This run uses the ASAP7 PDK with modified .lib files. The gates' delay, capacitance and power values were changed, so the results differ from those of the original ASAP7. The other PDK files (.lef, .gds, wire RC) are unchanged.

### config.mk
export PLATFORM = asap7
export DESIGN_NAME = hazard_ctrl
export DESIGN_NICKNAME = d
export VERILOG_FILES = /design/src/rtl/hazard_ctrl.sv
export SDC_FILE = /design/constraint.sdc
export NUM_CORES = 1
export LEC_CHECK = 0
export BUFFER_PORTS_ARGS = -buffer_cell BUFx2_ASAP7_75t_R
export CORE_ASPECT_RATIO = 0.6
export CORE_UTILIZATION = 41
export CORNER = TC
export DETAILED_ROUTE_END_ITERATION = 6
export GPL_ROUTABILITY_DRIVEN = 0
export PLACE_DENSITY = 0.66
export SYNTH_ARGS = -nofsm -noshare
export SYNTH_HDL_FRONTEND = slang
export SYNTH_SLANG_ARGS = --single-unit
export TC_NLDM_LIB_FILES = /design/modified/asap7sc7p5t_AO_RVT_TT_nldm_211120.lib /design/modified/asap7sc7p5t_INVBUF_RVT_TT_nldm_220122.lib /design/modified/asap7sc7p5t_OA_RVT_TT_nldm_211120.lib /design/modified/asap7sc7p5t_SIMPLE_RVT_TT_nldm_211120.lib /design/modified/asap7sc7p5t_SEQ_RVT_TT_nldm_220123.lib
### constraint.sdc
# times in ps, capacitances in fF
create_clock -name clk -period 155 [get_ports clk]
set_input_delay 7.75 -clock clk [delete_from_list [all_inputs] [get_ports clk]]
set_output_delay 7.75 -clock clk [all_outputs]
set_load 2 [all_outputs]
### src/rtl/hazard_ctrl.sv
// hazard_ctrl
// Stall/bypass controller for the 5-stage pipeline. Keeps a shadow E/M/W
// scoreboard of destination register and Tnew, plus a HI/LO busy counter for
// the multiply/divide unit, and decides D-stage stalls and bypass selects.
//
// Optional feature: define HAZARD_STALL_CNT_EN to add a 32-bit free-running
// count of stalled cycles (output stall_cnt).
//
// Ports
//   clk, reset          clock (rising edge), async active-high reset
//   rs_d, rt_d          D-stage source registers (0 = not read)
//   tuse_rs_d/tuse_rt_d cycles until operand is needed; 3 = not used
//   a3_d, tnew_d        D-stage destination and its Tnew on entering E
//   md_start_d          D instr starts mult/div; md_div_d selects div
//   md_use_d            D instr touches HI/LO
//   en_PC, en_D, clr    PC enable, D register enable, E flush
//   fwd_rs, fwd_rt      D bypass select: 0 GRF, 1 E, 2 M, 3 W
//   md_busy             multiply/divide unit busy
//   stall_cnt           (HAZARD_STALL_CNT_EN only) stalled-cycle count
module hazard_ctrl #(
    parameter int MULT_CYC = 5,
    parameter int DIV_CYC  = 10,
    parameter int CNT_W    = 4
) (
    input  logic       clk,
    input  logic       reset,
    input  logic [4:0] rs_d,
    input  logic [4:0] rt_d,
    input  logic [1:0] tuse_rs_d,
    input  logic [1:0] tuse_rt_d,
    input  logic [4:0] a3_d,
    input  logic [1:0] tnew_d,
    input  logic       md_start_d,
    input  logic       md_div_d,
    input  logic       md_use_d,
    output logic       en_PC,
    output logic       en_D,
    output logic       clr,
    output logic [1:0] fwd_rs,
    output logic [1:0] fwd_rt,
    output logic       md_busy
`ifdef HAZARD_STALL_CNT_EN
    ,
    output logic [31:0] stall_cnt
`endif
);

    logic [4:0]       a3_e, a3_m, a3_w;
    logic [1:0]       tnew_e, tnew_m;
    logic             md_e;
    logic             md_div;
    logic [CNT_W-1:0] cnt;

    logic stall_rs, stall_rt, stall_md, stall;

    // A source only stalls if its producer will not be ready by the time the
    // operand is consumed; tuse=3 never compares below any Tnew.
    assign stall_rs = (rs_d != 5'd0) &&
                      (((rs_d == a3_e) && (tuse_rs_d < tnew_e)) ||
                       ((rs_d == a3_m) && (tuse_rs_d < tnew_m)));
    assign stall_rt = (rt_d != 5'd0) &&
                      (((rt_d == a3_e) && (tuse_rt_d < tnew_e)) ||
                       ((rt_d == a3_m) && (tuse_rt_d < tnew_m)));
    // md_e covers the issue cycle before the counter has been loaded.
    assign stall_md = md_use_d && (md_busy || md_e);
    assign stall    = stall_rs | stall_rt | stall_md;

    assign en_PC   = ~stall;
    assign en_D    = ~stall;
    assign clr     = stall;
    assign md_busy = (cnt != '0);

    function automatic logic [1:0] bypass_sel(
        input logic [4:0] r,
        input logic [4:0] ae, input logic [1:0] te,
        input logic [4:0] am, input logic [1:0] tm,
        input logic [4:0] aw
    );
        logic [1:0] sel;
        sel = 2'd0;
        if (r != 5'd0) begin
            if ((r == ae) && (te == 2'd0))      sel = 2'd1;
            else if ((r == am) && (tm == 2'd0)) sel = 2'd2;
            else if (r == aw)                   sel = 2'd3;
        end
        return sel;
    endfunction

    assign fwd_rs = bypass_sel(rs_d, a3_e, tnew_e, a3_m, tnew_m, a3_w);
    assign fwd_rt = bypass_sel(rt_d, a3_e, tnew_e, a3_m, tnew_m, a3_w);

    always_ff @(posedge clk or posedge reset) begin
        if (reset) begin
            a3_e   <= 5'd0;
            tnew_e <= 2'd0;
            a3_m   <= 5'd0;
            tnew_m <= 2'd0;
            a3_w   <= 5'd0;
            md_e   <= 1'b0;
            md_div <= 1'b0;
            cnt    <= '0;
        end else begin
            if (stall) begin
                a3_e   <= 5'd0;
                tnew_e <= 2'd0;
            end else begin
                a3_e   <= a3_d;
                tnew_e <= tnew_d;
            end
            a3_m   <= a3_e;
            tnew_m <= (tnew_e == 2'd0) ? 2'd0 : tnew_e - 2'd1;
            a3_w   <= a3_m;
            md_e   <= md_start_d && !stall;
            md_div <= md_start_d && md_div_d && !stall;
            if (md_e)
                cnt <= md_div ? CNT_W'(DIV_CYC) : CNT_W'(MULT_CYC);
            else if (cnt != '0)
                cnt <= cnt - 1'b1;
        end
    end

`ifdef HAZARD_STALL_CNT_EN
    always_ff @(posedge clk or posedge reset) begin
        if (reset)
            stall_cnt <= 32'd0;
        else if (stall)
            stall_cnt <= stall_cnt + 32'd1;
    end
`endif

endmodule

### asap7_excerpts/config.mk
# Some lines of asap7/config.mk
# The design's config.mk overrides what is set with ?=.
export DONT_USE_CELLS          = *x1p*_ASAP7* *xp*_ASAP7*
export DONT_USE_CELLS          += SDF* ICG*
export IO_PLACER_H             ?= M4
export IO_PLACER_V             ?= M5
export MIN_ROUTING_LAYER       ?= M2
export MIN_CLK_ROUTING_LAYER   ?= M4
export MAX_ROUTING_LAYER       ?= M7
### asap7_excerpts/tech.lef
# Some lines of asap7/lef/asap7_tech_1x_201209.lef
LAYER M1
  TYPE ROUTING ;
  DIRECTION VERTICAL ;
  PITCH 0.036 ;
  WIDTH 0.018 ;
END M1
LAYER M2
  TYPE ROUTING ;
  DIRECTION HORIZONTAL ;
  WIDTH 0.018 ;
  PITCH 0.045 0.036 ;
END M2
LAYER M3
  TYPE ROUTING ;
  DIRECTION VERTICAL ;
  PITCH 0.036 ;
  WIDTH 0.018 ;
END M3
LAYER M4
  TYPE ROUTING ;
  DIRECTION HORIZONTAL ;
  PITCH 0.048 ;
  WIDTH 0.024 ;
END M4
LAYER M5
  TYPE ROUTING ;
  DIRECTION VERTICAL ;
  PITCH 0.048 ;
  WIDTH 0.024 ;
END M5
LAYER M6
  TYPE ROUTING ;
  DIRECTION HORIZONTAL ;
  PITCH 0.064 ;
  WIDTH 0.032 ;
END M6
LAYER M7
  TYPE ROUTING ;
  DIRECTION VERTICAL ;
  PITCH 0.064 ;
  WIDTH 0.032 ;
  TYPE ROUTING ;
  DIRECTION VERTICAL ;
END M7
# Some lines of asap7/lef/asap7sc7p5t_28_R_1x_220121a.lef
SITE asap7sc7p5t
  CLASS CORE ;
  SIZE 0.054 BY 0.270 ;
END asap7sc7p5t
### asap7_excerpts/setRC.tcl
# Some lines of asap7/setRC.tcl
# Resistance in kohm and capacitance in fF, per um of wire. Final timing uses extracted values instead.
set_layer_rc -layer M2 -resistance 4.62311E-02 -capacitance 1.84542E-01
set_layer_rc -layer M3 -resistance 3.63251E-02 -capacitance 1.53955E-01
set_layer_rc -layer M4 -resistance 2.03083E-02 -capacitance 1.89434E-01
set_layer_rc -layer M5 -resistance 1.93005E-02 -capacitance 1.71593E-01
set_layer_rc -layer M6 -resistance 1.18619E-02 -capacitance 1.76146E-01
set_layer_rc -layer M7 -resistance 1.25311E-02 -capacitance 1.47030E-01
set_wire_rc -signal -resistance 3.23151E-02 -capacitance 1.73323E-01
set_wire_rc -clock -resistance 5.13971E-02 -capacitance 1.44549E-01
### asap7_excerpts/modified/cells.lib
/* modified .lib (not the original values) */
/* Excerpt of the modified library that the flow read. Cells: for some kinds of gate, the type with
   the most total area after synthesis (run 1). It also covers part of the worst setup path after
   synthesis (run 1). Delay tables are given for some arcs of that path, cut to the rows and columns
   near its slews and loads. Where several tables fit an arc's edges, the slowest sets its delay;
   tables that set no delay on this path are left out. The other tables are samples, cut to their
   first index points. Units and nominal conditions, the same in each file, are given once. Other
   cells, attributes and tables are omitted. */
/* /design/modified/asap7sc7p5t_AO_RVT_TT_nldm_211120.lib (modified) */
library (asap7sc7p5t_AO_RVT_TT_nldm_211120) {
  delay_model : table_lookup;
  capacitive_load_unit (1,ff);
  leakage_power_unit : "1pW";
  time_unit : "1ps";
  voltage_unit : "1V";
  nom_voltage : 0.7;
  lu_table_template (delay_template_7x7_x1) {
    variable_1 : input_net_transition;
    variable_2 : total_output_net_capacitance;
  }
  cell (AOI221x1_ASAP7_75t_R) {
    area : 0.20412;
    leakage_power () {
      value : 110.831;
    }
    pin (Y) {
      direction : output;
      function : "(!A1 * !B1 * !C) + (!A1 * !B2 * !C) + (!A2 * !B1 * !C) + (!A2 * !B2 * !C)";
      timing () {
        related_pin : "A1";
        timing_sense : negative_unate;
        timing_type : combinational;
        cell_rise (delay_template_7x7_x1) {
          index_1 ("5, 10");
          index_2 ("0.72, 1.44, 2.88");
          values ( \
            "8.20404, 10.6645, 15.5251", \
            "8.9588, 11.4396, 16.3202" \
          );
        }
      }
    }
    pin (A1) {
      direction : input;
      capacitance : 0.749935;
    }
    pin (A2) {
      direction : input;
      capacitance : 0.710143;
    }
    pin (B1) {
      direction : input;
      capacitance : 0.749666;
    }
    pin (B2) {
      direction : input;
      capacitance : 0.714939;
    }
    pin (C) {
      direction : input;
      capacitance : 0.738866;
    }
  }
}
/* /design/modified/asap7sc7p5t_INVBUF_RVT_TT_nldm_220122.lib (modified) */
library (asap7sc7p5t_INVBUF_RVT_TT_nldm_211120) {
  lu_table_template (delay_template_7x7_x1) {
    variable_1 : input_net_transition;
    variable_2 : total_output_net_capacitance;
  }
  cell (BUFx6f_ASAP7_75t_R) {
    area : 0.1458;
    leakage_power () {
      value : 306.954;
    }
    pin (Y) {
      direction : output;
      function : "A";
      timing () {
        related_pin : "A";
        timing_sense : positive_unate;
        timing_type : combinational;
        cell_rise (delay_template_7x7_x1) {
          index_1 ("5, 10");
          index_2 ("2.88, 5.76, 11.52");
          values ( \
            "8.96023, 10.4373, 13.0314", \
            "10.0161, 11.4902, 14.0879" \
          );
        }
      }
    }
    pin (A) {
      direction : input;
      capacitance : 1.28707;
    }
  }
  cell (INVx1_ASAP7_75t_R) {
    area : 0.04374;
    leakage_power () {
      value : 33.2532;
    }
    pin (Y) {
      direction : output;
      function : "!A";
      timing () {
        related_pin : "A";
        timing_sense : negative_unate;
        timing_type : combinational;
        cell_rise (delay_template_7x7_x1) {
          index_1 ("5, 10");
          index_2 ("0.72, 1.44");
          values ( \
            "4.28243, 6.10158", \
            "5.3936, 7.20186" \
          );
        }
      }
    }
    pin (A) {
      direction : input;
      capacitance : 0.638526;
    }
  }
}
/* /design/modified/asap7sc7p5t_OA_RVT_TT_nldm_211120.lib (modified) */
library (asap7sc7p5t_OA_RVT_TT_nldm_211120) {
  lu_table_template (delay_template_7x7_x1) {
    variable_1 : input_net_transition;
    variable_2 : total_output_net_capacitance;
  }
  cell (OA21x2_ASAP7_75t_R) {
    area : 0.10206;
    leakage_power () {
      value : 133.367;
    }
    pin (Y) {
      direction : output;
      function : "(A1 * B) + (A2 * B)";
    }
    pin (A1) {
      direction : input;
      capacitance : 0.665621;
    }
    pin (A2) {
      direction : input;
      capacitance : 0.701869;
    }
    pin (B) {
      direction : input;
      capacitance : 0.687185;
    }
  }
  cell (OA22x2_ASAP7_75t_R) {
    area : 0.1458;
    pin (Y) {
      direction : output;
      function : "(A1 * B1) + (A1 * B2) + (A2 * B1) + (A2 * B2)";
      timing () {
        related_pin : "A1";
        timing_sense : positive_unate;
        timing_type : combinational;
        when : "(!A2 * B1 * !B2)";
        cell_rise (delay_template_7x7_x1) {
          index_1 ("10, 20, 40");
          index_2 ("1.44, 2.88");
          values ( \
            "20.5097, 23.7252", \
            "23.4516, 26.6588", \
            "28.4583, 31.7051" \
          );
        }
      }
    }
    pin (A1) {
      direction : input;
      capacitance : 0.656682;
    }
    pin (A2) {
      direction : input;
      capacitance : 0.703036;
    }
    pin (B1) {
      direction : input;
      capacitance : 0.600182;
    }
    pin (B2) {
      direction : input;
      capacitance : 0.665591;
    }
  }
}
/* /design/modified/asap7sc7p5t_SIMPLE_RVT_TT_nldm_211120.lib (modified) */
library (asap7sc7p5t_SIMPLE_RVT_TT_nldm_211120) {
  lu_table_template (delay_template_7x7_x1) {
    variable_1 : input_net_transition;
    variable_2 : total_output_net_capacitance;
  }
  power_lut_template (power_template_7x7_x1) {
    variable_1 : input_transition_time;
    variable_2 : total_output_net_capacitance;
  }
  cell (AND2x4_ASAP7_75t_R) {
    area : 0.1458;
    leakage_power () {
      value : 179.744;
    }
    pin (Y) {
      direction : output;
      function : "(A * B)";
      internal_power () {
        related_pin : "B";
        rise_power (power_template_7x7_x1) {
          index_1 ("5, 10");
          index_2 ("2.88, 5.76, 11.52");
          values ( \
            "0.69452, 0.727979, 0.760026", \
            "0.67917, 0.710561, 0.742862" \
          );
        }
      }
    }
    pin (A) {
      direction : input;
      capacitance : 0.951223;
    }
    pin (B) {
      direction : input;
      capacitance : 0.917368;
    }
  }
  cell (AND4x1_ASAP7_75t_R) {
    area : 0.10206;
    pin (Y) {
      direction : output;
      function : "(A * B * C * D)";
      timing () {
        related_pin : "D";
        timing_sense : positive_unate;
        timing_type : combinational;
        cell_rise (delay_template_7x7_x1) {
          index_1 ("5, 10");
          index_2 ("0.72, 1.44");
          values ( \
            "24.2627, 27.6742", \
            "25.0075, 28.4187" \
          );
        }
      }
    }
    pin (A) {
      direction : input;
      capacitance : 0.552997;
    }
    pin (B) {
      direction : input;
      capacitance : 0.513845;
    }
    pin (C) {
      direction : input;
      capacitance : 0.510853;
    }
    pin (D) {
      direction : input;
      capacitance : 0.528034;
    }
  }
  cell (MAJx2_ASAP7_75t_R) {
    area : 0.13122;
    leakage_power () {
      value : 151.414;
    }
    pin (Y) {
      direction : output;
      function : "(A * B) + (A * C) + (B * C)";
      timing () {
        related_pin : "A";
        timing_sense : positive_unate;
        timing_type : combinational;
        cell_rise (delay_template_7x7_x1) {
          index_1 ("5, 10");
          index_2 ("1.44, 2.88");
          values ( \
            "17.2271, 20.284", \
            "18.3998, 21.4506" \
          );
        }
      }
    }
    pin (A) {
      direction : input;
      capacitance : 0.717142;
    }
    pin (B) {
      direction : input;
      capacitance : 1.35325;
    }
    pin (C) {
      direction : input;
      capacitance : 1.15081;
    }
  }
  cell (NAND2x1_ASAP7_75t_R) {
    area : 0.08748;
    leakage_power () {
      value : 107.658;
    }
    pin (Y) {
      direction : output;
      function : "(!A) + (!B)";
      timing () {
        related_pin : "A";
        timing_sense : negative_unate;
        timing_type : combinational;
        cell_rise (delay_template_7x7_x1) {
          index_1 ("5, 10");
          index_2 ("0.72, 1.44, 2.88");
          values ( \
            "8.40545, 10.8065, 15.4895", \
            "9.79493, 12.2747, 16.9421" \
          );
        }
      }
    }
    pin (A) {
      direction : input;
      capacitance : 0.772343;
    }
    pin (B) {
      direction : input;
      capacitance : 0.772458;
    }
  }
  cell (NOR2x1_ASAP7_75t_R) {
    area : 0.08748;
    leakage_power () {
      value : 59.0852;
    }
    pin (Y) {
      direction : output;
      function : "(!A * !B)";
      timing () {
        related_pin : "A";
        timing_sense : negative_unate;
        timing_type : combinational;
        cell_fall (delay_template_7x7_x1) {
          index_1 ("10, 20, 40");
          index_2 ("0.72, 1.44");
          values ( \
            "8.38352, 10.3594", \
            "10.9288, 13.1414", \
            "14.4874, 17.5919" \
          );
        }
      }
    }
    pin (A) {
      direction : input;
      capacitance : 1.20163;
    }
    pin (B) {
      direction : input;
      capacitance : 1.22062;
    }
  }
  cell (OR5x1_ASAP7_75t_R) {
    area : 0.11664;
    leakage_power () {
      value : 44.5568;
    }
    pin (Y) {
      direction : output;
      function : "(A) + (B) + (C) + (D) + (E)";
      timing () {
        related_pin : "A";
        timing_sense : positive_unate;
        timing_type : combinational;
        cell_rise (delay_template_7x7_x1) {
          index_1 ("5, 10, 20");
          index_2 ("0.72, 1.44, 2.88");
          values ( \
            "9.75937, 11.669, 15.1762", \
            "10.781, 12.6756, 16.1724", \
            "12.7337, 14.6141, 18.0981" \
          );
        }
      }
    }
    pin (A) {
      direction : input;
      capacitance : 0.439162;
    }
    pin (B) {
      direction : input;
      capacitance : 0.399217;
    }
    pin (C) {
      direction : input;
      capacitance : 0.397805;
    }
    pin (D) {
      direction : input;
      capacitance : 0.398341;
    }
    pin (E) {
      direction : input;
      capacitance : 0.430052;
    }
  }
  cell (TIEHIx1_ASAP7_75t_R) {
    area : 0.04374;
    leakage_power () {
      value : 0.499795;
    }
    pin (H) {
      direction : output;
      function : "1";
    }
  }
  cell (XOR2x2_ASAP7_75t_R) {
    area : 0.16038;
    leakage_power () {
      value : 191.436;
    }
    pin (Y) {
      direction : output;
      function : "(A * !B) + (!A * B)";
      timing () {
        related_pin : "A";
        timing_sense : positive_unate;
        timing_type : combinational;
        when : "!B";
        cell_rise (delay_template_7x7_x1) {
          index_1 ("5, 10");
          index_2 ("1.44, 2.88, 5.76");
          values ( \
            "12.9905, 15.1936, 18.9694", \
            "13.6708, 15.8724, 19.6481" \
          );
        }
      }
      internal_power () {
        related_pin : "B";
        when : "!A";
        rise_power (power_template_7x7_x1) {
          index_1 ("5, 10, 20");
          index_2 ("1.44, 2.88");
          values ( \
            "0.30105, 0.310465", \
            "0.296789, 0.306724", \
            "0.292551, 0.301398" \
          );
        }
      }
    }
    pin (A) {
      direction : input;
      capacitance : 1.0958;
    }
    pin (B) {
      direction : input;
      capacitance : 1.15672;
    }
  }
}
/* /design/modified/asap7sc7p5t_SEQ_RVT_TT_nldm_220123.lib (modified) */
library (asap7sc7p5t_SEQ_RVT_TT_nldm_220123) {
  lu_table_template (delay_template_7x7) {
    variable_1 : input_net_transition;
    variable_2 : total_output_net_capacitance;
  }
  power_lut_template (passive_power_template_7x1) {
    variable_1 : input_transition_time;
  }
  cell (DFFASRHQNx1_ASAP7_75t_R) {
    area : 0.37908;
    leakage_power () {
      value : 187.561;
    }
    pin (QN) {
      direction : output;
      function : "IQN";
      timing () {
        related_pin : "CLK";
        timing_sense : non_unate;
        timing_type : rising_edge;
        cell_rise (delay_template_7x7) {
          index_1 ("5, 10, 20");
          index_2 ("2.88, 5.76");
          values ( \
            "55.9014, 68.0335", \
            "57.3881, 69.521", \
            "60.2808, 72.4094" \
          );
        }
      }
    }
    pin (CLK) {
      direction : input;
      capacitance : 0.509189;
      internal_power () {
        when : "(!D * !RESETN * !SETN * !QN)";
        rise_power (passive_power_template_7x1) {
          index_1 ("5, 10, 20");
          values ( \
            "0.38984, 0.385598, 0.378473" \
          );
        }
      }
    }
    pin (D) {
      direction : input;
      capacitance : 0.617847;
    }
    pin (RESETN) {
      direction : input;
      capacitance : 0.813769;
    }
    pin (SETN) {
      direction : input;
      capacitance : 1.1874;
    }
    ff (IQN,IQNN) {
      clear : "!SETN";
      clocked_on : "CLK";
      next_state : "!D";
      preset : "!RESETN";
    }
  }
}
(results with the modified .lib)
-- The excerpt's cells in the synthesized netlist (run 1)
- cells by type (cell ; count ; total area (um^2)):
    DFFASRHQNx1 ; 25 ; 9.477
    XOR2x2 ; 27 ; 4.330
    AND2x4 ; 8 ; 1.166
    INVx1 ; 20 ; 0.875
    AND4x1 ; 6 ; 0.612
    NOR2x1 ; 6 ; 0.525
    OA21x2 ; 4 ; 0.408
    NAND2x1 ; 4 ; 0.350
    MAJx2 ; 2 ; 0.262
    OR5x1 ; 2 ; 0.233
    AOI221x1 ; 1 ; 0.204
    BUFx6f ; 1 ; 0.146
    OA22x2 ; 1 ; 0.146
    TIEHIx1 ; 1 ; 0.044
    types not in the excerpt (16) ; 31 ; 3.485
    all cells ; 139 ; 22.264

-- Worst setup path after synthesis (run 1), arc by arc
OpenSTA, ideal clock, no wires.
- path type: reg2out
- launch clock arrival: 0.0 ps
- arcs (cell ; pins ; edge in and out ; input transition (ps) ; fanout ; output load (fF) ; cell delay (ps)):
    DFFASRHQNx1 ; CLK->QN ; rise->rise ; 0.0 ; 4 ; 3.20 ; 55.7
    OA22x2 ; A1->Y ; rise->rise ; 36.1 ; 1 ; 0.53 ; 25.4
    AND4x1 ; D->Y ; rise->rise ; 7.7 ; 2 ; 0.87 ; 25.4
    AND4x1 ; C->Y ; rise->rise ; 13.1 ; 2 ; 1.74 ; 29.8
    NOR2x1 ; A->Y ; rise->fall ; 19.6 ; 1 ; 0.70 ; 10.8
    OA21x2 ; A2->Y ; fall->fall ; 10.3 ; 1 ; 2.00 ; 23.1
- arrival time: 170.2 ps
- required time: 147.2 ps
- setup slack: -22.9 ps

(results with the modified .lib)
==> results of run 1 <==
## cells in the final DEF (no fill, tap or decap), types with 3 or more instances in the layout
master       netlist  final
AND4x1             6      6
AND2x4             8     11
OA21x2             4      4
INVx1             20     18
DFFASRHQNx1       25     25
BUFx3              0     32
NOR2x1             6      6
BUFx6f             1      7
BUFx2              1     56
AND2x2             6      3
AND3x1             6      3
NAND2x1            4      3
XOR2x2            27     28
TIEHIx1            1     25
## layout make-up
class | instances | area [um2] | area share
Clock buffer | 3 | 0.219 | 0.00667
Tie cell | 25 | 1.09 | 0.0334
Clock inverter | 1 | 0.117 | 0.00356
Timing Repair Buffer | 92 | 7.68 | 0.234
Multi-Input combinational cell | 91 | 12.1 | 0.370
Tap cell | 40 | 1.17 | 0.0356
Inverter | 20 | 0.904 | 0.0276
Sequential cell | 25 | 9.48 | 0.289
## metal layers
| metal | vias to the layer above | routed length [um] | share of wire |
|---|---|---|---|
| M4 | 17 | 36 | 0.077 |
| M6 | 0 | 0 | 0 |
| M2 | 914 | 190 | 0.40 |
| M7 | - | 0 | 0 |
| M1 | 669 | - | - |
| M3 | 82 | 222 | 0.47 |
| M5 | 0 | 20 | 0.043 |
## per-stage QoR
| stage | instances | cell area, um2 |
|---|---|---|
| after floorplan | 163 | 23.4 |
| after global placement | 257 | 28.8 |
| after detailed placement | 257 | 28.8 |
| after CTS | 295 | 32.3 |
| after global routing | 297 | 32.8 |
| final | 297 | 32.8 |
## worst register-to-register path: cells and delay by family (launching register included)
family | cells | stage delay [ps]
AO/OA/AOI/OAI | 2 | 32
flip-flops | 1 | 57
XOR/XNOR | 1 | 14
buffers and inverters | 4 | 48
AND/OR/NAND/NOR | 2 | 44
## registers in the layout, indices dropped and copies added (netlist names)
name    cells
cnt         4
md_e        1
a3_e        5
a3_m        5
tnew_e      2
a3_w        5
tnew_m      2
md_div      1
## timing repair
item / in CTS / in global routing
hold buffers: 27 / 1
hold endpoints to repair: 21 / 1
pin swaps: 11 / 5
resized for setup: 22 / 6
setup buffers: 8 / 2
endpoints found under the setup margin: 18 / 18
## worst min path at each step
stage	to	cells past startpoint	slack [ps]	startpoint
after CTS	md_div$_DFF_PP0_	4	0.2	reset
after detailed placement	md_div$_DFF_PP0_	2	20	md_div_d
after floorplan	md_div$_DFF_PP0_	1	9	md_start_d
after global placement	md_div$_DFF_PP0_	2	20	md_div_d
final	md_div$_DFF_PP0_	4	-0.7	reset
after global routing	tnew_e[0]$_DFF_PP0_	4	0.01	tnew_d[0]
## logic make-up (layout without fill, tap and decap cells)
| kind of cell | Yosys count | count (layout) | share of synthesized area |
|---|---|---|---|
| xor+xnor | 29 | 29 | 0.210 |
| compound gates | 17 | 17 | 0.0936 |
| fa+ha+maj | 2 | 2 | 0.0118 |
| flops | 25 | 25 | 0.426 |
| simple gates | 43 | 43 | 0.208 |
| other cells | 1 | 25 | 0.00196 |
| buf+inv | 22 | 116 | 0.0491 |
## power breakdown
group / leakage [nW] / switching [mW] / internal [mW] / total [mW]
registers: 2.65 / 0.0256 / 0.285 / 0.311
logic: 15.3 / 0.145 / 0.433 / 0.578
clock network: 0.253 / 0.0705 / 0.0467 / 0.117
total: 18.2 / 0.241 / 0.765 / 1.01
==> run metrics, run 1 <==
outcome=finished, violations left; failing checks=negative hold slack, negative setup slack; setup slack at placement=-33.5 ps; Leak=roughly 18 nW; Power, Total=about 1.0 mW; CP Depth=7; chip height=approximately 7.7 um; routed length per placed instance=approximately 1.6 um; count of final setup violators=18; Antenna Cells=0; Final Hold Vio Count=2; largest cells by area after synthesis=DFFASRHQNx1 43%, XOR2x2 19%, AND2x4 5.2%, INVx1 3.9%, AND4x1 2.8%; sequential area share after synthesis=0.426; average size of a mapped cell=roughly 0.16 um2; Clk pin slew, worst setup/hold paths=33 ps; fin worst setup slack=-69.9 ps; total grt overflow=0; 1st-iter DRT viols=14; CP bufs+invs=3; Critical Path Fanout Max=2; top-count cell post-synth=XOR2x2; Max Clock Freq=around 4400 MHz; crit path launch type=register; pin count of the biggest net entering global routing=17; global-route M4 utilization=0.0200; Fin Hold WS=-0.744 ps; drt drc=0; area delta synth->final=47.2%; worst path cell trace=BUFx3 -> XOR2x2 -> AND5x2 -> AND2x4 -> INVx2 -> OA211x2 -> BUFx3; WP data arrival=217 ps; final net count=~280; port bufs=33; Reg2Reg Capture Point=md_div$_DFF_PP0_; Tightest Pin Transition=74.4 ps; power density over the cells=around 31000 nW/um2; Worst EP required=about 150 ps; Most Crowded Layer GR=M2; Core Rows=20; Placeable Area=~51 um2; Worst VDD drop=12.1 mV; Reg2Reg Setup Slack=-51 ps; Starting Density=0.436; ys async rst share=1.00; Worst Setup End Kind=output port; vias in the first global route=between 1500 and 2000; CP max stage delay=between 50 and 60 ps; fraction of layout cells with a size suffix above 1=0.603; CTS Buffer Depth=2; layout filler cell count=251; die area=88.7 um2; Crit-path slowest cell=DFFASRHQNx1; synth warn=1; clock skew=around 4.1 ps; crit path kind=register to output port; Slew headroom=0.768; H-tree Lvls=1; post-route ant nets=0; Total GRT Usage=0.0657; Synth Cell Area=about 22 um2; wirelength, routed=approximately 470 um; largest area contributor in the netlist=DFFASRHQNx1; synthesized instance count=139; CTS sink cnt=25; Crit path top cell by count=BUFx3; hold crit path type=primary input to async pin; Top delay family on crit path=flip-flops; min Tclk post-route=225 ps; Clk Latency, worst-skew pair=about 33 ps; commonest cells in the netlist=27 x XOR2x2, 25 x DFFASRHQNx1, 20 x INVx1; Main synth FF type=DFFASRHQNx1; Critical Path Sink=fwd_rt[1]; Max-cap violations=0; GR Util M2=0.144; Die X=around 12 um; Yosys cell types=30; DP Wirelength=roughly 380 um; CTS Buf Count=3; final setup TNS=-897 ps; R2R Path Start=a3_e[1]$_DFF_PP0_; R2R cell count=9; Setup crit start=a3_e[1]$_DFF_PP0_; CTS tree=done; synthesized flop and latch total=25; top-area cell type share of the netlist area=0.426; routed vias/inst=about 5.7; DR pass1 iterations=4; wire length of the first global-routing pass=between 700 and 800 um; M3 usage=0.137; Final Core Density=0.642; I/O pin total=34; RSZ-0062 raised after global routing=yes; clk root buf=BUFx2; DR vias=1682; crit share post-route=1.45; Slew Viols, Final=0
No activity file was read; power rests on OpenSTA's default activity.
==> run 2: changes to the inputs <==
--- a/config.mk
+++ b/config.mk
@@ -5,13 +5,13 @@
 export SDC_FILE = /design/constraint.sdc
 export NUM_CORES = 1
 export LEC_CHECK = 0
-export BUFFER_PORTS_ARGS = -buffer_cell BUFx2_ASAP7_75t_R
 export CORE_ASPECT_RATIO = 0.6
 export CORE_UTILIZATION = 41
 export CORNER = TC
 export DETAILED_ROUTE_END_ITERATION = 6
+export DONT_BUFFER_PORTS = 1
 export GPL_ROUTABILITY_DRIVEN = 0
-export PLACE_DENSITY = 0.66
+export PLACE_DENSITY = 0.6
 export SYNTH_ARGS = -nofsm -noshare
 export SYNTH_HDL_FRONTEND = slang
 export SYNTH_SLANG_ARGS = --single-unit
(results with the modified .lib)
==> run metrics, run 2 (same netlist as run 1, synthesis figures left out) <==
failing checks=negative hold slack, negative setup slack; vias in the first global route=1535 (-9.1%); routed length per placed instance=1.71 um (+7.9%); Final Hold Vio Count=1 (-1); Clk Latency, worst-skew pair=33 ps (about the same); WP data arrival=211 ps (-6 ps); CTS sink cnt=25 (unchanged); Max Clock Freq=4560 MHz (+2.7%); area delta synth->final=40.4%; wire length of the first global-routing pass=734 um (-2.4%); biggest regs=a3_e: 5 flops, a3_m: 5 flops, a3_w: 5 flops; most common cell after layout, fill and taps aside=BUFx2; Final Core Density=0.613 (-0.0297); Slew Viols, Final=0 (unchanged); Clk pin slew, worst setup/hold paths=31 ps (about the same); Core Rows=20 (unchanged); H-tree Lvls=1 (unchanged); die area=88.7 um2 (unchanged); routed vias/inst=5.88 (+3.8%); wirelength, routed=468 um (-0.43%); CP Depth=6 (-1); Total GRT Usage=0.0653 (-0.000435); count of final setup violators=17 (-1); Power, Total=1.09 mW (+8.8%); DR pass1 iterations=4 (unchanged); DR vias=1610 (-4.3%); port bufs=0 (-100%); CP bufs+invs=1 (-2); pin count of the biggest net entering global routing=16 (-1); Worst Setup End Kind=output port; placed cell count=224 (-13%); CP max stage delay=60 ps (+2 ps); chip height=7.71 um (unchanged); crit path launch type=register; setup slack at placement=-23.7 ps (+9.82 ps); worst path cell trace=BUFx3 -> XOR2x2 -> AND3x1 -> AND3x1 -> NAND2x1 -> OA211x2; Starting Density=0.436 (unchanged); Worst VDD drop=11.7 mV (-3.2%); drt drc=0 (unchanged); Tightest Pin Transition=43.2 ps (-31.2 ps); Leak=16.9 nW (-7.5%); Die X=11.5 um (unchanged); CTS Buf Count=3 (unchanged); outcome=finished, violations left; crit share post-route=1.41 (-0.0377); Top delay family on crit path=flip-flops; crit path kind=register to output port; Final Non-Filler Cells=274 (-7.7%); power density over the cells=35000 nW/um2 (+14%); hold crit path type=primary input to async pin; min Tclk post-route=219 ps (-5.85 ps); most frequent cells in the layout=40 x BUFx2, 28 x XOR2x2, 25 x DFFASRHQNx1, 25 x TIEHIx1, 24 x BUFx3; clock skew=3.64 ps (-0.441 ps); fraction of layout cells with a size suffix above 1=0.551 (-0.0518); Max-cap violations=0 (unchanged); RSZ-0062 raised after global routing=yes; 1st-iter DRT viols=18 (+4); clk root buf=BUFx2; Slew headroom=0.865 (+0.0975); Crit-path slowest cell=DFFASRHQNx1; CTS Buffer Depth=2 (unchanged); Crit path top cell by count=AND3x1; Worst EP required=147 ps (about the same); I/O pin total=34 (unchanged); Antenna Cells=0 (unchanged); post-route ant nets=0 (unchanged); fin worst setup slack=-64.1 ps (+5.85 ps); Fin Hold WS=-0.0614 ps (+0.682 ps); total grt overflow=0 (unchanged); Critical Path Fanout Max=2 (unchanged); R2R cell count=11 (+2); final net count=261 (-8.1%); CTS tree=done; Placeable Area=51.0 um2 (unchanged); DP Wirelength=351 um (-6.6%); layout filler cell count=251 (unchanged)
[run 2: worst paths after layout]
check                                   from                  to  slack [ps]
max                        a3_e[4]$_DFF_PP0_           fwd_rs[1]         -64
min                                    reset   a3_m[4]$_DFF_PP0_       -0.06
max reg2reg                a3_e[2]$_DFF_PP0_      md_e$_DFF_PP0_         -61
min reg2reg                a3_e[2]$_DFF_PP0_   a3_m[2]$_DFF_PP0_          49
max in group asynchronous              reset  cnt[1]$_DFFE_PP0P_         135
min in group clk                     a3_d[1]   a3_e[1]$_DFF_PP0_           2
[run 2: timing repair]
| action | CTS | global route |
|---|---|---|
| setup buffers | 1 | 7 |
| setup endpoints to repair | 17 | 17 |
| cloned | 1 | 0 |
| hold buffers | 33 | 4 |
| gates resized for setup | 11 | 6 |
| endpoints found under the hold margin | 20 | 4 |
| pin swaps | 4 | 7 |
[run 2: tightest hold or removal path, stage by stage]
cell and delay (ps):
BUFx2 9, BUFx2 10, BUFx2 10, INVx1 6
BUFx3 19
[run 2: routing by layer]
| metal | GRT usage | vias to the layer above | wire [um] |
|---|---|---|---|
| M3 | 0.127 | 107 | 206 |
| M4 | 0.0245 | 22 | 44 |
| M5 | 0.0210 | 0 | 26 |
| M7 | 0 | - | 0 |
| M2 | 0.147 | 858 | 190 |
| M1 | - | 623 | - |
| M6 | 0 | 0 | 0 |
[run 2: report_power, final]
group          switching [mW]  internal [mW]
sequential             0.0269          0.286
combinational           0.131          0.416
clock                  0.0666          0.168
total                   0.225          0.870
[run 2: area by class of cell]
class | instances | area, um2 | area share
clock buffers | 4 | 0.656 | 0.0210
inverters | 20 | 0.919 | 0.0294
multi-input cells | 91 | 11.9 | 0.380
flip-flops and latches | 25 | 9.48 | 0.303
well taps | 40 | 1.17 | 0.0373
tie cells | 25 | 1.09 | 0.0350
repair buffers | 69 | 6.08 | 0.194
[run 2: through the flow]
step                instance area (um2)  TNS [ps]
floorplan                          23.4      -268
global placement                   26.4      -289
detailed placement                 26.4      -313
CTS                                30.1      -663
global route                       31.3     -1003
finish                             31.3      -919
==> run 3: changes to the inputs <==
==> constraint.sdc (replaced) <==
# times in ps, capacitances in fF
create_clock -name clk -period 200 [get_ports clk]
set_input_delay 10 -clock clk [delete_from_list [all_inputs] [get_ports clk]]
set_output_delay 10 -clock clk [all_outputs]
set_load 2 [all_outputs]
(results with the modified .lib)
==> run metrics, run 3 (same netlist as run 1, synthesis figures left out) <==
Clk pwr share=0.235 (+0.021); clock skew=3.97 ps (+0.327 ps); fin worst setup slack=-21.2 ps (+42.8 ps); DP Wirelength=345 um (-1.7%); Reg2Reg Capture Point=md_div$_DFF_PP0_; Max-cap violations=0 (unchanged); routed vias/inst=5.99 (+1.9%); biggest regs=a3_e: 5 flops, a3_m: 5 flops, a3_w: 5 flops; Reg2Reg Setup Slack=5 ps (+66 ps); Internal Power=0.602 mW (-31%); Final Hold Vio Count=0 (-1); hold crit path type=primary input to async pin; Die X=11.5 um (unchanged); wirelength, routed=466 um (-0.43%); crit path launch type=register; wire length of the first global-routing pass=717 um (-2.3%); post-route ant nets=0 (unchanged); setup slack at placement=13.8 ps (+37.5 ps); CTS Buf Count=3 (unchanged); H-tree Lvls=1 (unchanged); final setup TNS=-99.6 ps (+819 ps); count of final setup violators=7 (-10); drt drc=0 (unchanged); Worst VDD drop=8.00 mV (-32%); Slew Viols, Final=0 (unchanged); 1st-iter DRT viols=4 (-14); Antenna Cells=0 (unchanged); final net count=240 (-8.0%); DR pass1 iterations=3 (-1); net switching fraction of the power=0.216 (+0.0104); Starting Density=0.436 (unchanged); Placeable Area=51.0 um2 (unchanged); Seq pwr share=0.318 (+0.033); Clk Latency, worst-skew pair=33 ps (about the same); Total GRT Usage=0.0646 (-0.000624); failing checks=negative setup slack; clk root buf=BUFx2; most frequent cells in the layout=31 x BUFx2, 27 x XOR2x2, 25 x DFFASRHQNx1, 25 x TIEHIx1, 19 x INVx1; Worst EP required=190 ps (+43 ps); power density over the cells=26300 nW/um2 (-25%); Critical Path Sink=fwd_rt[0]; DR vias=1515 (-5.9%); I/O pin total=34 (unchanged); Critical Path Fanout Max=2 (unchanged); P_sw=0.166 mW (-26%); most common cell after layout, fill and taps aside=BUFx2; Leak=14.9 nW (-11%); CTS Buffer Depth=2 (unchanged); Setup crit start=a3_m[0]$_DFF_PP0_; R2R cell count=8 (-3); Logic pwr share=0.447 (-0.054); fraction of layout cells with a size suffix above 1=0.507 (-0.0442); Worst Setup End Kind=output port; crit share post-route=1.11; Clk pin slew, worst setup/hold paths=30 ps (about the same); total grt overflow=0 (unchanged); die area=88.7 um2 (unchanged); Max Clock Freq=between 4000 and 5000 MHz; RSZ-0062 raised after global routing=yes; chip height=7.71 um (unchanged); Slew headroom=0.558 (-0.307); routed length per placed instance=1.84 um (+7.8%); port bufs=0 (unchanged); CTS tree=done; R2R Path Start=a3_m[0]$_DFF_PP0_; Tightest Pin Transition=141 ps (+98.2 ps); WP data arrival=211 ps (about the same); CTS sink cnt=25 (unchanged); outcome=finished, violations left; Core Rows=20 (unchanged); vias in the first global route=1474 (-4.0%); pin count of the biggest net entering global routing=26 (+10); crit path kind=register to output port; area delta synth->final=31.3%; min Tclk post-route=221 ps
## run 3: repair_timing
item                                   in CTS  in global routing
setup buffers                              10                  0
pin swaps                                  13                  3
endpoints found under the hold margin      34                  0
gates resized for setup                     6                  6
setup endpoints to repair                   7                  8
hold buffers                               28                  0
## run 3: power groups by stage
| stage | registers, mW | clock network [mW] | logic [mW] |
|---|---|---|---|
| 2_1_floorplan | 0.259 | 0 | 0.225 |
| 4_1_cts | 0.244 | 0.181 | 0.334 |
| 3_3_place_gp | 0.254 | 0 | 0.276 |
| 6_report | 0.245 | 0.180 | 0.343 |
| 5_1_grt | 0.246 | 0.184 | 0.352 |
| 3_5_place_dp | 0.255 | 0 | 0.278 |
## run 3: cell type report
| class | count | area, um2 |
|---|---|---|
| clock buffer | 4 | 0.656 |
| fill | 252 | 21.8 |
| inverter | 20 | 0.919 |
| multi-input combinational | 91 | 12.0 |
| sequential | 25 | 9.48 |
| tap | 40 | 1.17 |
| tie | 25 | 1.09 |
| timing repair buffer | 48 | 3.97 |
## run 3: metal layers
metal  routed length (um)  global-route usage  part of all wire
M4                     46              0.0280             0.099
M6                      0                   0                 0
M7                      0                   0                 0
M2                    179               0.139              0.38
M3                    216               0.131              0.46
M5                     22              0.0186             0.047
## run 3: metrics by stage
| stage | power (mW) | instance area, um2 | hold WS, ps | util | instances |
|---|---|---|---|---|---|
| 6_report | 0.768 | 29.2 | 1.54 | 0.573 | 253 |
| 5_1_grt | 0.782 | 29.2 | 0.475 | 0.573 | 253 |
| 4_1_cts | 0.759 | 28.9 | 1.76 | 0.567 | 253 |
| 3_3_place_gp | 0.530 | 25.1 | 11.3 | 0.493 | 211 |
| 2_1_floorplan | 0.484 | 23.3 | 11.0 | - | 163 |
| 3_5_place_dp | 0.533 | 25.1 | 11.5 | 0.493 | 211 |
## run 3: worst min path at each step
stage                                      to  slack, ps        from
after floorplan              md_div$_DFF_PP0_         11  md_start_d
after global placement       md_div$_DFF_PP0_         11  md_start_d
after detailed placement     md_div$_DFF_PP0_         11  md_start_d
after CTS                    md_div$_DFF_PP0_          2    md_div_d
after global routing         md_div$_DFF_PP0_        0.5    md_div_d
final                     tnew_e[0]$_DFF_PP0_          2       reset
## run 3: worst max-delay path, cell delays in order (launching register included)
cell,delay [ps]
DFFASRHQNx1,63
XOR2x2,22
AND4x1,29
AND4x1,32
NOR2x1,10
OA21x2,23
